## src/rtl/cla_nibble_sequencer_if.sv

```systemverilog
// Operand, result and adder-side signal bundle for cla_nibble_sequencer.
// master = the sequencer itself, slave = the operand source / result sink / adder.
interface cla_nibble_sequencer_if #(
    parameter int WIDTH = 16
);
    logic             in_valid;
    logic             in_ready;
    logic [WIDTH-1:0] a_wide;
    logic [WIDTH-1:0] b_wide;
    logic             carry_in;

    logic [3:0]       add_a;
    logic [3:0]       add_b;
    logic             add_cin;
    logic [3:0]       add_s;
    logic             add_cout;

    logic             out_valid;
    logic             out_ready;
    logic [WIDTH-1:0] sum_wide;
    logic             carry_out;
    logic             busy;

    modport master (
        input  in_valid, a_wide, b_wide, carry_in,
        input  add_s, add_cout,
        input  out_ready,
        output in_ready,
        output add_a, add_b, add_cin,
        output out_valid, sum_wide, carry_out, busy
    );

    modport slave (
        output in_valid, a_wide, b_wide, carry_in,
        output add_s, add_cout,
        output out_ready,
        input  in_ready,
        input  add_a, add_b, add_cin,
        input  out_valid, sum_wide, carry_out, busy
    );
endinterface

```

## src/rtl/cla_nibble_sequencer.sv

```systemverilog
// Runs a WIDTH-bit add as NIB sequential nibble passes through a registered 4-bit adder.
// Result after NIB*(ADD_LAT+1) edges; holds the result in DONE until out_ready, in_ready low while busy.
module cla_nibble_sequencer #(
    parameter int WIDTH   = 16,
    parameter int ADD_LAT = 2
) (
    input  logic                     clk,
    input  logic                     reset,
    cla_nibble_sequencer_if.master   bus
);
    localparam int NIB = WIDTH / 4;
    localparam int IW  = (NIB > 1) ? $clog2(NIB) : 1;
    localparam int CW  = (ADD_LAT > 1) ? $clog2(ADD_LAT) : 1;

    typedef enum logic [1:0] {IDLE, ISSUE, WAIT, DONE} state_t;

    state_t           state;
    logic [WIDTH-1:0] a_reg;
    logic [WIDTH-1:0] b_reg;
    logic [WIDTH-1:0] sum_reg;
    logic [IW-1:0]    idx;
    logic [IW-1:0]    idx_nxt;
    logic [CW-1:0]    cnt;
    logic             last_nib;

    assign idx_nxt      = idx + 1'b1;
    assign last_nib     = (idx == IW'(NIB - 1));
    assign bus.sum_wide = sum_reg;

    // add_cin doubles as the running carry register: it is loaded with
    // carry_in on accept and with add_cout at every inter-nibble capture.
    always_ff @(posedge clk or posedge reset) begin
        if (reset) begin
            state         <= IDLE;
            a_reg         <= '0;
            b_reg         <= '0;
            sum_reg       <= '0;
            idx           <= '0;
            cnt           <= '0;
            bus.in_ready  <= 1'b1;
            bus.out_valid <= 1'b0;
            bus.carry_out <= 1'b0;
            bus.add_a     <= 4'd0;
            bus.add_b     <= 4'd0;
            bus.add_cin   <= 1'b0;
            bus.busy      <= 1'b0;
        end else begin
            case (state)
                IDLE: begin
                    if (bus.in_valid && bus.in_ready) begin
                        a_reg        <= bus.a_wide;
                        b_reg        <= bus.b_wide;
                        idx          <= '0;
                        bus.add_a    <= bus.a_wide[3:0];
                        bus.add_b    <= bus.b_wide[3:0];
                        bus.add_cin  <= bus.carry_in;
                        bus.in_ready <= 1'b0;
                        bus.busy     <= 1'b1;
                        state        <= ISSUE;
                    end
                end
                ISSUE: begin
                    cnt   <= CW'(ADD_LAT - 1);
                    state <= WAIT;
                end
                WAIT: begin
                    if (cnt != '0) begin
                        cnt <= cnt - 1'b1;
                    end else begin
                        sum_reg[{idx, 2'b00} +: 4] <= bus.add_s;
                        if (last_nib) begin
                            bus.carry_out <= bus.add_cout;
                            bus.out_valid <= 1'b1;
                            bus.add_a     <= 4'd0;
                            bus.add_b     <= 4'd0;
                            bus.add_cin   <= 1'b0;
                            state         <= DONE;
                        end else begin
                            idx         <= idx_nxt;
                            bus.add_a   <= a_reg[{idx_nxt, 2'b00} +: 4];
                            bus.add_b   <= b_reg[{idx_nxt, 2'b00} +: 4];
                            bus.add_cin <= bus.add_cout;
                            state       <= ISSUE;
                        end
                    end
                end
                DONE: begin
                    if (bus.out_ready) begin
                        bus.out_valid <= 1'b0;
                        bus.in_ready  <= 1'b1;
                        bus.busy      <= 1'b0;
                        state         <= IDLE;
                    end
                end
                default: state <= IDLE;
            endcase
        end
    end
endmodule

```

## src/flat_wrapper.sv

```systemverilog
// flat-port wrapper written by rule: the top's interface ports become plain ports
module cla_nibble_sequencer_flat 
#(
    parameter int WIDTH   = 16,
    parameter int ADD_LAT = 2
)
  (clk, reset, bus_in_valid, bus_a_wide, bus_b_wide, bus_carry_in, bus_add_s, bus_add_cout, bus_out_ready, bus_in_ready, bus_add_a, bus_add_b, bus_add_cin, bus_out_valid, bus_sum_wide, bus_carry_out, bus_busy);
  cla_nibble_sequencer_if #(.WIDTH(WIDTH)) bus_i ();
  input  logic clk;
  input  logic reset;
  input wire logic [$bits(bus_i.in_valid)-1:0] bus_in_valid;
  input wire logic [$bits(bus_i.a_wide)-1:0] bus_a_wide;
  input wire logic [$bits(bus_i.b_wide)-1:0] bus_b_wide;
  input wire logic [$bits(bus_i.carry_in)-1:0] bus_carry_in;
  input wire logic [$bits(bus_i.add_s)-1:0] bus_add_s;
  input wire logic [$bits(bus_i.add_cout)-1:0] bus_add_cout;
  input wire logic [$bits(bus_i.out_ready)-1:0] bus_out_ready;
  output wire logic [$bits(bus_i.in_ready)-1:0] bus_in_ready;
  output wire logic [$bits(bus_i.add_a)-1:0] bus_add_a;
  output wire logic [$bits(bus_i.add_b)-1:0] bus_add_b;
  output wire logic [$bits(bus_i.add_cin)-1:0] bus_add_cin;
  output wire logic [$bits(bus_i.out_valid)-1:0] bus_out_valid;
  output wire logic [$bits(bus_i.sum_wide)-1:0] bus_sum_wide;
  output wire logic [$bits(bus_i.carry_out)-1:0] bus_carry_out;
  output wire logic [$bits(bus_i.busy)-1:0] bus_busy;
  assign bus_i.in_valid = bus_in_valid;
  assign bus_i.a_wide = bus_a_wide;
  assign bus_i.b_wide = bus_b_wide;
  assign bus_i.carry_in = bus_carry_in;
  assign bus_i.add_s = bus_add_s;
  assign bus_i.add_cout = bus_add_cout;
  assign bus_i.out_ready = bus_out_ready;
  assign bus_in_ready = bus_i.in_ready;
  assign bus_add_a = bus_i.add_a;
  assign bus_add_b = bus_i.add_b;
  assign bus_add_cin = bus_i.add_cin;
  assign bus_out_valid = bus_i.out_valid;
  assign bus_sum_wide = bus_i.sum_wide;
  assign bus_carry_out = bus_i.carry_out;
  assign bus_busy = bus_i.busy;
  cla_nibble_sequencer #(.WIDTH(WIDTH), .ADD_LAT(ADD_LAT)) u_core (.clk(clk), .reset(reset), .bus(bus_i));
endmodule
```

## config.mk

```make
export PLATFORM = asap7
export DESIGN_NAME = cla_nibble_sequencer_flat
export DESIGN_NICKNAME = d
export VERILOG_FILES = /design/src/rtl/cla_nibble_sequencer_if.sv /design/src/rtl/cla_nibble_sequencer.sv /design/src/flat_wrapper.sv
export SDC_FILE = /design/constraint.sdc
export NUM_CORES = 1
export LEC_CHECK = 0
export BUFFER_PORTS_ARGS = -buffer_cell BUFx2_ASAP7_75t_R
export CELL_PAD_IN_SITES_DETAIL_PLACEMENT = 0
export CELL_PAD_IN_SITES_GLOBAL_PLACEMENT = 2
export CORE_UTILIZATION = 40
export CORNER = TC
export CTS_BUF_LIST = BUFx8_ASAP7_75t_R
export CTS_CLUSTER_DIAMETER = 50
export DETAILED_ROUTE_END_ITERATION = 10
export PLACE_DENSITY_LB_ADDON = 0.1
export SKIP_LAST_GASP = 1
export SLEW_MARGIN = 20
export SYNTH_ARGS = -nofsm -noshare
export SYNTH_HDL_FRONTEND = slang
export SYNTH_SLANG_ARGS = --single-unit
```

## constraint.sdc

```tcl
# times in ps, capacitances in fF
create_clock -name clk -period 352 [get_ports clk]
set_input_delay 35.2 -clock clk [delete_from_list [all_inputs] [get_ports clk]]
set_output_delay 35.2 -clock clk [all_outputs]
set_load 2 [all_outputs]
```

==> results of run 1 <==
==> placed cells by master (no fill, tap or decap), types with 2 or more instances in the layout <==
master	count
AO32x1	9
NOR2x1	2
INVx1	44
AO21x1	2
OR5x1	3
BUFx2	70
OR3x1	2
OA21x2	43
BUFx3	8
TIEHIx1	58
OR4x1	2
BUFx8	9
INVx3	3
AO221x1	10
NAND2x1	52
DFFASRHQNx1	58
OAI21x1	2
AND3x1	8
INVx2	4
AND4x1	3
OR2x2	9
==> area by class of cell <==
class / instances / area, um2
Fill cell: 585 / 49.4
Sequential cell: 58 / 22.0
Multi-Input combinational cell: 153 / 15.3
Timing Repair Buffer: 79 / 5.95
Tie cell: 58 / 2.54
Tap cell: 74 / 2.16
Inverter: 45 / 2.08
Clock buffer: 9 / 1.57
Clock inverter: 7 / 0.437
==> layer usage <==
metal	wire, um	share of wire	global-route usage
M7	0	0	0
M3	391	0.47	0.133
M5	38	0.046	0.0348
M4	75	0.091	0.0265
M6	0	0	0
M2	320	0.39	0.152
==> worst register-to-register path, stage delays in order (launching register included) <==
cell	delay [ps]
DFFASRHQNx1	84
INVx8	17
OR4x1	43
BUFx6f	29
NAND2x1	55
OA21x2	25
==> synth_stat cells (all sizes together) <==
cell	number	area, um2
AND2	2	0.233
AND3	8	0.700
AND4	3	0.306
AO21	3	0.277
AO221	10	1.46
AO32	9	1.05
AOI21	1	0.117
AOI22	1	0.146
BUF	18	2.19
DFFASRHQN	58	22.0
INV	45	2.07
MAJ	1	0.131
NAND2	52	4.55
NOR2	2	0.175
OA21	43	4.39
OAI21	2	0.233
OR2	9	0.787
OR3	2	0.175
OR4	2	0.204
OR5	3	0.350
TIEHI	1	0.0437
==> stage by stage <==
step	cell area, um2	hold slack [ps]	util
after global placement	50.0	59.9	0.493
after global routing	52.0	2.11	0.513
after CTS	52.0	2.41	0.513
final	52.0	2.74	0.513
after floorplan	44.1	44.1	-
after detailed placement	50.0	59.9	0.493
==> cells by family after synthesis <==
| group | count (synthesis) |
|---|---|
| fa+ha+maj | 1 |
| flops | 58 |
| simple gates | 83 |
| buf+inv | 63 |
| other cells | 1 |
| compound gates | 69 |
==> worst paths after layout <==
kind | start | end | slack, ps | cells past startpoint
min | reset | u_core.a_reg[11]$_DFFE_PP0P_ | 3 | 2
min in group clk | bus_b_wide[9] | u_core.b_reg[9]$_DFFE_PP0P_ | 6 | 2
min reg2reg | u_core.bus.in_ready$_DFFE_PP1P_ | u_core.bus.in_ready$_DFFE_PP1P_ | 61 | 1
max in group asynchronous | reset | u_core.a_reg[13]$_DFFE_PP0P_ | 258 | 3
max | u_core.state[0]$_DFFE_PP0P_ | u_core.a_reg[6]$_DFFE_PP0P_ | 82 | 5
max reg2reg | u_core.state[0]$_DFFE_PP0P_ | u_core.a_reg[6]$_DFFE_PP0P_ | 82 | 5
==> power by group <==
group | leakage, nW | internal [mW] | switching (mW) | total (mW)
Combinational | 20.3 | 0.234 | 0.219 | 0.453
Sequential | 10.6 | 0.340 | 0.0653 | 0.405
Clock | 2.56 | 0.0923 | 0.0759 | 0.168
Total | 33.4 | 0.666 | 0.360 | 1.03
==> impl_metrics.env, run 1 <==
export IMPL_largest_reg_flops=16
export IMPL_hold_path_class="primary input to asynchronous set/reset pin"
export IMPL_slew_violations=0
export IMPL_synth_warnings=1
export IMPL_layout_nets=446
export IMPL_holdBufCountCts=0
export IMPL_status="finished clean"
export IMPL_ctsResizeCount=0
export IMPL_tightest_slew_ps=137
export IMPL_syn_inst=275
export IMPL_fmaxAchievable_mhz=3700
export IMPL_dp_cells=467
export IMPL_grt_max_degree=45
export IMPL_synthSimpleGateAreaFrac=0.180
export IMPL_max_slew_margin_rel=0.572
export IMPL_clock_sinks=58
export IMPL_synth_comb_area_leader="compound AO/OA/AOI/OAI gates"
export IMPL_crit_family="flip-flops"
export IMPL_drt_pass1_iterations=4
export IMPL_io_pins=71
export IMPL_ir_drop_mv=5.05
export IMPL_hold_viol=0
export IMPL_die_y_um=12.2
export IMPL_startpoint_type="flip-flop"
export IMPL_dr_total_vias=2883
export IMPL_antenna_left=0
export IMPL_synth_xor_area_frac=0
export IMPL_diodes=0
export IMPL_synth_cell_type_count=28
export IMPL_core_region_area_um2=101
export IMPL_post_drt_wl_per_cell_um=1.71
export IMPL_drive_gt1_frac=0.372
export IMPL_drc_errors=0
export IMPL_critPathArrivalTime_ps=304
export IMPL_path_cells="INVx8, OR4x1, BUFx6f, NAND2x1, OA21x2"
export IMPL_htreeDepth=3
export IMPL_grt_pass1_vias=2757
export IMPL_detailedPlace_worstSlack_ps=88.7
export IMPL_wl_um=826
export IMPL_cp_num_buf_inv=2
export IMPL_grt_pass1_wl_mm=1.31
export IMPL_clk_pin_slew_ps=13
export IMPL_initial_core_util=0.410
export IMPL_rsz0062_at_grt="false"
export IMPL_hpwl_um=606
export IMPL_die_area_um2=149
export IMPL_synth_adder_area_share=0.00316
export IMPL_synth_area_um2=41.6
export IMPL_end_kind="flip-flop"
export IMPL_ys_ff_latch=58
export IMPL_power_density_nw_per_um2=19700
export IMPL_syn_avg_cell_area_um2=0.151
export IMPL_critPathSlowestCell="DFFASRHQNx1"
export IMPL_cts_tree="built"
export IMPL_root_buffer="BUFx8"
export IMPL_worstSkewPairLatency_ps=52
export IMPL_syn2layout_area_growth_pct=25.1
export IMPL_gp_congestion=0.536
export IMPL_leakagePower_nw=33.4
export IMPL_cts_setup_buffers=0
export IMPL_timing_final_crit_share=0.767
export IMPL_worstSetupPathType="flip-flop to flip-flop"
export IMPL_final_setup_skew_ps=2.85
export IMPL_period_minus_slack_ps=270
export IMPL_finalWorstSetupSlack_ps=82.1
export IMPL_instances_no_fill=483
export IMPL_dieWidth_um=12.2
export IMPL_slowest_delay_ps=84
export IMPL_crit_required_ps=386
export IMPL_drt_iter0_drc=92
export IMPL_cts_buffers=9
export IMPL_cap_violations=0
export IMPL_grtUsageTotal=0.0701
export IMPL_rows=37
export IMPL_clockBufferDepth=2
export IMPL_avgViaCountPerCell=5.97
export IMPL_yosysSeqAreaShare=0.529
export IMPL_synth_compound_area_share=0.184
export IMPL_fin_tns_setup_ps=0
export IMPL_overflow=0
export IMPL_worstPathMaxFanout=44
export IMPL_p_total_mw=1.03
export IMPL_setup_viol=0
export IMPL_io_buffers=70
No activity file was read; power rests on OpenSTA's default activity.
==> inputs of run 2 (changes only) <==
--- a/config.mk
+++ b/config.mk
@@ -8,7 +8,7 @@
 export BUFFER_PORTS_ARGS = -buffer_cell BUFx2_ASAP7_75t_R
 export CELL_PAD_IN_SITES_DETAIL_PLACEMENT = 0
 export CELL_PAD_IN_SITES_GLOBAL_PLACEMENT = 2
-export CORE_UTILIZATION = 40
+export CORE_UTILIZATION = 37
 export CORNER = TC
 export CTS_BUF_LIST = BUFx8_ASAP7_75t_R
 export CTS_CLUSTER_DIAMETER = 50
==> constraint.sdc (replaced) <==
# times in ps, capacitances in fF
create_clock -name clk -period 262 [get_ports clk]
set_input_delay 26.2 -clock clk [delete_from_list [all_inputs] [get_ports clk]]
set_output_delay 26.2 -clock clk [all_outputs]
set_load 2 [all_outputs]
==> impl_metrics.env, run 2 (same netlist as run 1, synthesis figures left out) <==
export IMPL_fin_hold_ws_ps=2.18
export IMPL_post_drt_wl_per_cell_um=1.67
export IMPL_m2_length_um=371
export IMPL_cp_num_buf_inv=3
export IMPL_rows=38
export IMPL_critPathSlowestCell="DFFASRHQNx1"
export IMPL_switching_share=0.354
export IMPL_diodes=0
export IMPL_gp_congestion=0.548
export IMPL_largest_reg_flops=16
export IMPL_cap_violations=0
export IMPL_final_setup_skew_ps=3.10
export IMPL_path_cells="BUFx6f, INVx8, OR4x1, BUFx6f, NAND2x1, OA21x2"
export IMPL_dr_total_vias=2944
export IMPL_hold_depth=2
export IMPL_startpoint_type="flip-flop"
export IMPL_crit_required_ps=297
export IMPL_dr_wl_m3_um=375
export IMPL_ctsResizeCount=0
export IMPL_p_seq_frac=0.382
export IMPL_grt_pass1_vias=2810
export IMPL_layout_nets=469
export IMPL_fmaxAchievable_mhz=4020
export IMPL_dr_wl_m4_um=63
export IMPL_worstSkewPairLatency_ps=53
export IMPL_drt_iter0_drc=69
export IMPL_ir_drop_mv=8.12
export IMPL_clockBufferDepth=2
export IMPL_final_cell_mix="88 x BUFx2, 58 x DFFASRHQNx1, 58 x TIEHIx1"
export IMPL_grt_max_degree=41
export IMPL_avgViaCountPerCell=5.80
export IMPL_io_buffers=70
export IMPL_critPathArrivalTime_ps=284
export IMPL_hold_viol=0
export IMPL_clock_sinks=58
export IMPL_core_region_area_um2=108
export IMPL_rsz0062_at_grt="false"
export IMPL_layout_commonest_cell="BUFx2"
export IMPL_p_int_mw=0.911
export IMPL_reg2regPathDepth=6
export IMPL_dp_cells=473
export IMPL_hold_path_end="u_core.bus.sum_wide[10]$_DFFE_PP0P_"
export IMPL_reg2reg_setup_slack_ps=13
export IMPL_root_buffer="BUFx8"
export IMPL_hpwl_um=627
export IMPL_fin_tns_setup_ps=0
export IMPL_cts_tree="built"
export IMPL_placed_area_um2=50.5
export IMPL_combPwrFrac=0.448
export IMPL_timing_final_crit_share=0.950
export IMPL_r2r_start="u_core.state[0]$_DFFE_PP0P_"
export IMPL_max_slew_margin_rel=0.663
export IMPL_netSwitchingPower_mw=0.499
export IMPL_setup_viol=0
export IMPL_die_y_um=12.6
export IMPL_worstSetupPathType="flip-flop to flip-flop"
export IMPL_cp_common_cell="BUFx6f"
export IMPL_drt_pass1_iterations=3
export IMPL_drive_gt1_frac=0.407
export IMPL_grt_pass1_wl_mm=1.39
export IMPL_p_clk_frac=0.170
export IMPL_antenna_left=0
export IMPL_cts_buffers=9
export IMPL_hold_path_startpoint="bus_add_s[2]"
export IMPL_period_minus_slack_ps=249
export IMPL_reg2reg_to="u_core.a_reg[4]$_DFFE_PP0P_"
export IMPL_p_total_mw=1.41
export IMPL_htreeDepth=3
export IMPL_die_area_um2=159
export IMPL_syn2layout_area_growth_pct=30.0
export IMPL_drc_errors=0
export IMPL_grtUsageTotal=0.0674
export IMPL_slew_violations=0
export IMPL_overflow=0
export IMPL_io_pins=71
export IMPL_wl_um=850
export IMPL_tightest_slew_ps=108
export IMPL_slowest_delay_ps=59
export IMPL_leakagePower_nw=35.7
export IMPL_worstPathMaxFanout=40
export IMPL_initial_core_util=0.385
export IMPL_crit_family="simple AND/OR/NAND/NOR gates"
export IMPL_instances_no_fill=508
export IMPL_dieWidth_um=12.6
export IMPL_hold_path_class="primary input to flip-flop"
export IMPL_end_kind="flip-flop"
export IMPL_final_cell_area_um2=54.0
export IMPL_status="finished clean"
export IMPL_power_density_nw_per_um2=26100
export IMPL_clk_pin_slew_ps=16
run 2: cell types whose count changed in the layout (fill, tap and decap cells not counted), sizes merged:
cell  previous run  this run
BUF             88       111
run 2: stage by stage:
step / util / worst slack, ps
final: 0.500 / 13.0
after global routing: 0.500 / 4.04
after CTS: 0.499 / 10.7
after detailed placement: 0.467 / 13.3
after global placement: 0.467 / 16.9
after floorplan: - / 13.3
run 2: power by group through the flow:
| stage | registers, mW | clock network (mW) | logic [mW] |
|---|---|---|---|
| 2_1_floorplan | 0.536 | 0 | 0.511 |
| 3_3_place_gp | 0.549 | 0 | 0.621 |
| 3_5_place_dp | 0.548 | 0 | 0.625 |
| 4_1_cts | 0.543 | 0.242 | 0.631 |
| 5_1_grt | 0.548 | 0.252 | 0.669 |
| 6_report | 0.539 | 0.239 | 0.632 |
run 2: layer usage:
layer / vias to the layer above / track usage / part of all wire
M1: 1148 / - / -
M3: 142 / 0.121 / 0.44
M7: - / 0 / 0
M4: 45 / 0.0242 / 0.074
M6: 0 / 0 / 0
M5: 0 / 0.0295 / 0.047
M2: 1609 / 0.159 / 0.44
run 2: how the worst max path moves through the flow:
stage,to,start,slack [ps],cells past startpoint
finish,u_core.a_reg[4]$_DFFE_PP0P_,u_core.state[0]$_DFFE_PP0P_,13,6
detailed placement,u_core.a_reg[4]$_DFFE_PP0P_,u_core.state[0]$_DFFE_PP0P_,13,5
CTS,u_core.a_reg[4]$_DFFE_PP0P_,u_core.state[0]$_DFFE_PP0P_,11,5
floorplan,u_core.bus.in_ready$_DFFE_PP1P_,reset,13,1
global route,u_core.bus.sum_wide[13]$_DFFE_PP0P_,u_core.idx[0]$_DFFE_PP0P_,4,4
global placement,u_core.a_reg[10]$_DFFE_PP0P_,u_core.state[0]$_DFFE_PP0P_,17,5
run 2: layout make-up:
class | count | area (um2)
clock buffers | 9 | 1.57
clock inverters | 7 | 0.539
fillers | 622 | 54.0
inverters | 45 | 2.08
multi-input cells | 153 | 15.3
flip-flops and latches | 58 | 22.0
well taps | 76 | 2.22
tie cells | 58 | 2.54
repair buffers | 102 | 7.81
run 2: repair_timing:
item	in CTS	in global routing
hold buffers	18	0
setup buffers	0	1
endpoints found under the hold margin	34	0
setup endpoints to repair	0	6
==> inputs of run 3 (changes only) <==
--- a/config.mk
+++ b/config.mk
@@ -5,10 +5,11 @@
 export SDC_FILE = /design/constraint.sdc
 export NUM_CORES = 1
 export LEC_CHECK = 0
+export ABC_AREA = 1
 export BUFFER_PORTS_ARGS = -buffer_cell BUFx2_ASAP7_75t_R
 export CELL_PAD_IN_SITES_DETAIL_PLACEMENT = 0
 export CELL_PAD_IN_SITES_GLOBAL_PLACEMENT = 2
-export CORE_UTILIZATION = 37
+export CORE_UTILIZATION = 38
 export CORNER = TC
 export CTS_BUF_LIST = BUFx8_ASAP7_75t_R
 export CTS_CLUSTER_DIAMETER = 50
==> impl_metrics.env, run 3 <==
export IMPL_timing_final_crit_share=0.922
export IMPL_critPathArrivalTime_ps=274
export IMPL_gp_congestion=0.526
export IMPL_hpwl_um=716
export IMPL_layout_nets=547
export IMPL_switching_share=0.356
export IMPL_leakagePower_nw=43.9
export IMPL_overflow=0
export IMPL_worstPathMaxFanout=12
export IMPL_layout_commonest_cell="BUFx2"
export IMPL_final_cell_mix="95 x BUFx2, 58 x DFFASRHQNx1, 58 x TIEHIx1"
export IMPL_synth_flop_cell="DFFASRHQNx1"
export IMPL_crit_required_ps=295
export IMPL_slew_violations=0
export IMPL_worstSetupPathType="flip-flop to flip-flop"
export IMPL_status="finished clean"
export IMPL_die_area_um2=174
export IMPL_final_util=0.494
export IMPL_core_region_area_um2=124
export IMPL_p_clk_frac=0.204
export IMPL_diodes=0
export IMPL_synth_cell_type_count=25
export IMPL_slowest_delay_ps=88
export IMPL_yosysMostFrequentCell="DFFASRHQNx1"
export IMPL_synth_area_um2=47.7
export IMPL_synth_warnings=1
export IMPL_post_drt_wl_per_cell_um=1.58
export IMPL_yosysSeqAreaShare=0.460
export IMPL_crit_family="simple AND/OR/NAND/NOR gates"
export IMPL_cp_common_cell="NOR2x2"
export IMPL_hold_path_class="primary input to asynchronous set/reset pin"
export IMPL_dr_total_vias=3289
export IMPL_critPathSlowestCell="DFFASRHQNx1"
export IMPL_p_seq_frac=0.408
export IMPL_io_buffers=70
export IMPL_period_minus_slack_ps=241
export IMPL_syn2layout_area_growth_pct=28.0
export IMPL_wl_um=937
export IMPL_fmaxAchievable_mhz=4140
export IMPL_clock_sinks=58
export IMPL_power_density_nw_per_um2=18600
export IMPL_grt_max_degree=27
export IMPL_drive_gt1_frac=0.304
export IMPL_r2r_start="u_core.state[0]$_DFFE_PP0P_"
export IMPL_avgViaCountPerCell=5.56
export IMPL_combPwrFrac=0.388
export IMPL_synth_top_area_frac=0.460
export IMPL_cp_startpoint="u_core.state[0]$_DFFE_PP0P_"
export IMPL_rows=41
export IMPL_clk_pin_slew_ps=14
export IMPL_cts_tree="built"
export IMPL_worstSkewPairLatency_ps=53
export IMPL_top_layer_used="M5"
export IMPL_grt_pass1_wl_mm=1.54
export IMPL_root_buffer="BUFx8"
export IMPL_fin_hold_ws_ps=7.54
export IMPL_grt_pass1_vias=3112
export IMPL_die_y_um=13.2
export IMPL_hold_viol=0
export IMPL_tightest_slew_ps=94.4
export IMPL_drc_errors=0
export IMPL_m2_length_um=430
export IMPL_clockBufferDepth=2
export IMPL_p_int_mw=0.731
export IMPL_grtUsageTotal=0.0699
export IMPL_fin_tns_setup_ps=0
export IMPL_netSwitchingPower_mw=0.405
export IMPL_path_cells="NAND2x2, NOR2x2, NOR2x2, NOR2x1, AOI21x1"
export IMPL_initial_core_util=0.386
export IMPL_antenna_left=0
export IMPL_final_setup_skew_ps=2.96
export IMPL_yosys_top_cells_count="58 x DFFASRHQNx1, 55 x INVx1, 52 x NOR2x1, 39 x NAND2x1, 33 x AO21x1"
export IMPL_ys_top_cells_by_area="DFFASRHQNx1 46%, NOR2x1 9.5%, NAND2x1 7.1%, AO21x1 6.0%, NAND3x1 5.4%"
export IMPL_dieWidth_um=13.2
export IMPL_syn_avg_cell_area_um2=0.138
export IMPL_dr_wl_m4_um=65
export IMPL_drt_iter0_drc=124
export IMPL_rsz0062_at_grt="false"
export IMPL_startpoint_type="flip-flop"
export IMPL_setup_viol=0
export IMPL_io_pins=71
export IMPL_htreeDepth=3
export IMPL_syn_inst=347
export IMPL_ir_drop_mv=6.65
export IMPL_drt_pass1_iterations=3
export IMPL_synth_top_cell_by_area="DFFASRHQNx1"
export IMPL_cts_buffers=9
export IMPL_end_kind="flip-flop"
export IMPL_cp_num_buf_inv=0
export IMPL_cts_setup_buffers=0
export IMPL_dr_wl_m3_um=403
export IMPL_max_slew_margin_rel=0.705
export IMPL_cap_violations=0
export IMPL_ys_ff_latch=58
export IMPL_largest_reg_flops=16
export IMPL_synthArstFlopShare=1.00
## run 3: cell families (layout without fill, tap and decap cells)
kind of cell    after synthesis  in the layout  share of synthesized area
compound gates               66             66                      0.140
other cells                   1             58                   0.000916
flops                        58             58                      0.460
simple gates                143            143                      0.299
buf+inv                      79            185                      0.100
## run 3: worst reg2reg max path, stage by stage, from the launching register on
cell and delay [ps]:
DFFASRHQNx1 88, NAND2x2 31, NOR2x2 24, NOR2x2 40
NOR2x1 25, AOI21x1 14
## run 3: worst paths after layout
| check | to | slack (ps) | depth (start not counted) |
|---|---|---|---|
| min in group clk | u_core.state[1]$_DFFE_PP0P_ | 10 | 4 |
| setup / recovery | u_core.bus.add_b[3]$_DFFE_PP0P_ | 21 | 5 |
| hold reg to reg | u_core.bus.out_valid$_DFFE_PP0P_ | 57 | 1 |
| setup reg to reg | u_core.bus.add_b[3]$_DFFE_PP0P_ | 21 | 5 |
| hold / removal | u_core.bus.sum_wide[3]$_DFFE_PP0P_ | 8 | 3 |
| max in group asynchronous | u_core.bus.add_a[0]$_DFFE_PP0P_ | 172 | 4 |
## run 3: layout make-up
type / count / area (um2)
clock buffers: 10 / 1.75
clock inverters: 6 / 0.306
fillers: 719 / 62.6
inverters: 62 / 2.93
multi-input cells: 209 / 20.9
flip-flops and latches: 58 / 22.0
well taps: 82 / 2.39
tie cells: 58 / 2.54
repair buffers: 107 / 8.27
## run 3: layer usage
metal	GRT usage	vias up
M4	0.0244	42
M7	0	-
M6	0	0
M2	0.178	1765
M5	0.0286	0
M3	0.117	157
M1	-	1325
## run 3: power by group through the flow
stage	Combinational [mW]	Clock (mW)	Sequential, mW
6_report	0.441	0.231	0.464
3_3_place_gp	0.436	0	0.470
2_1_floorplan	0.358	0	0.460
3_5_place_dp	0.437	0	0.470
4_1_cts	0.445	0.236	0.465
5_1_grt	0.466	0.246	0.470
## run 3: timing repair
item                      in CTS  in global routing
hold endpoints to repair      40                  0
hold buffers                  25                  0
resized for setup              0                  0
## run 3: metrics by stage
step | power [mW] | instance area, um2 | cells | setup WS [ps]
2_1_floorplan | 0.818 | 50.2 | 404 | 13.3
3_3_place_gp | 0.905 | 57.2 | 551 | 24.3
3_5_place_dp | 0.907 | 57.2 | 551 | 17.8
4_1_cts | 1.15 | 61.1 | 592 | 19.2
5_1_grt | 1.18 | 61.1 | 592 | 10.4
6_report | 1.14 | 61.1 | 592 | 20.5
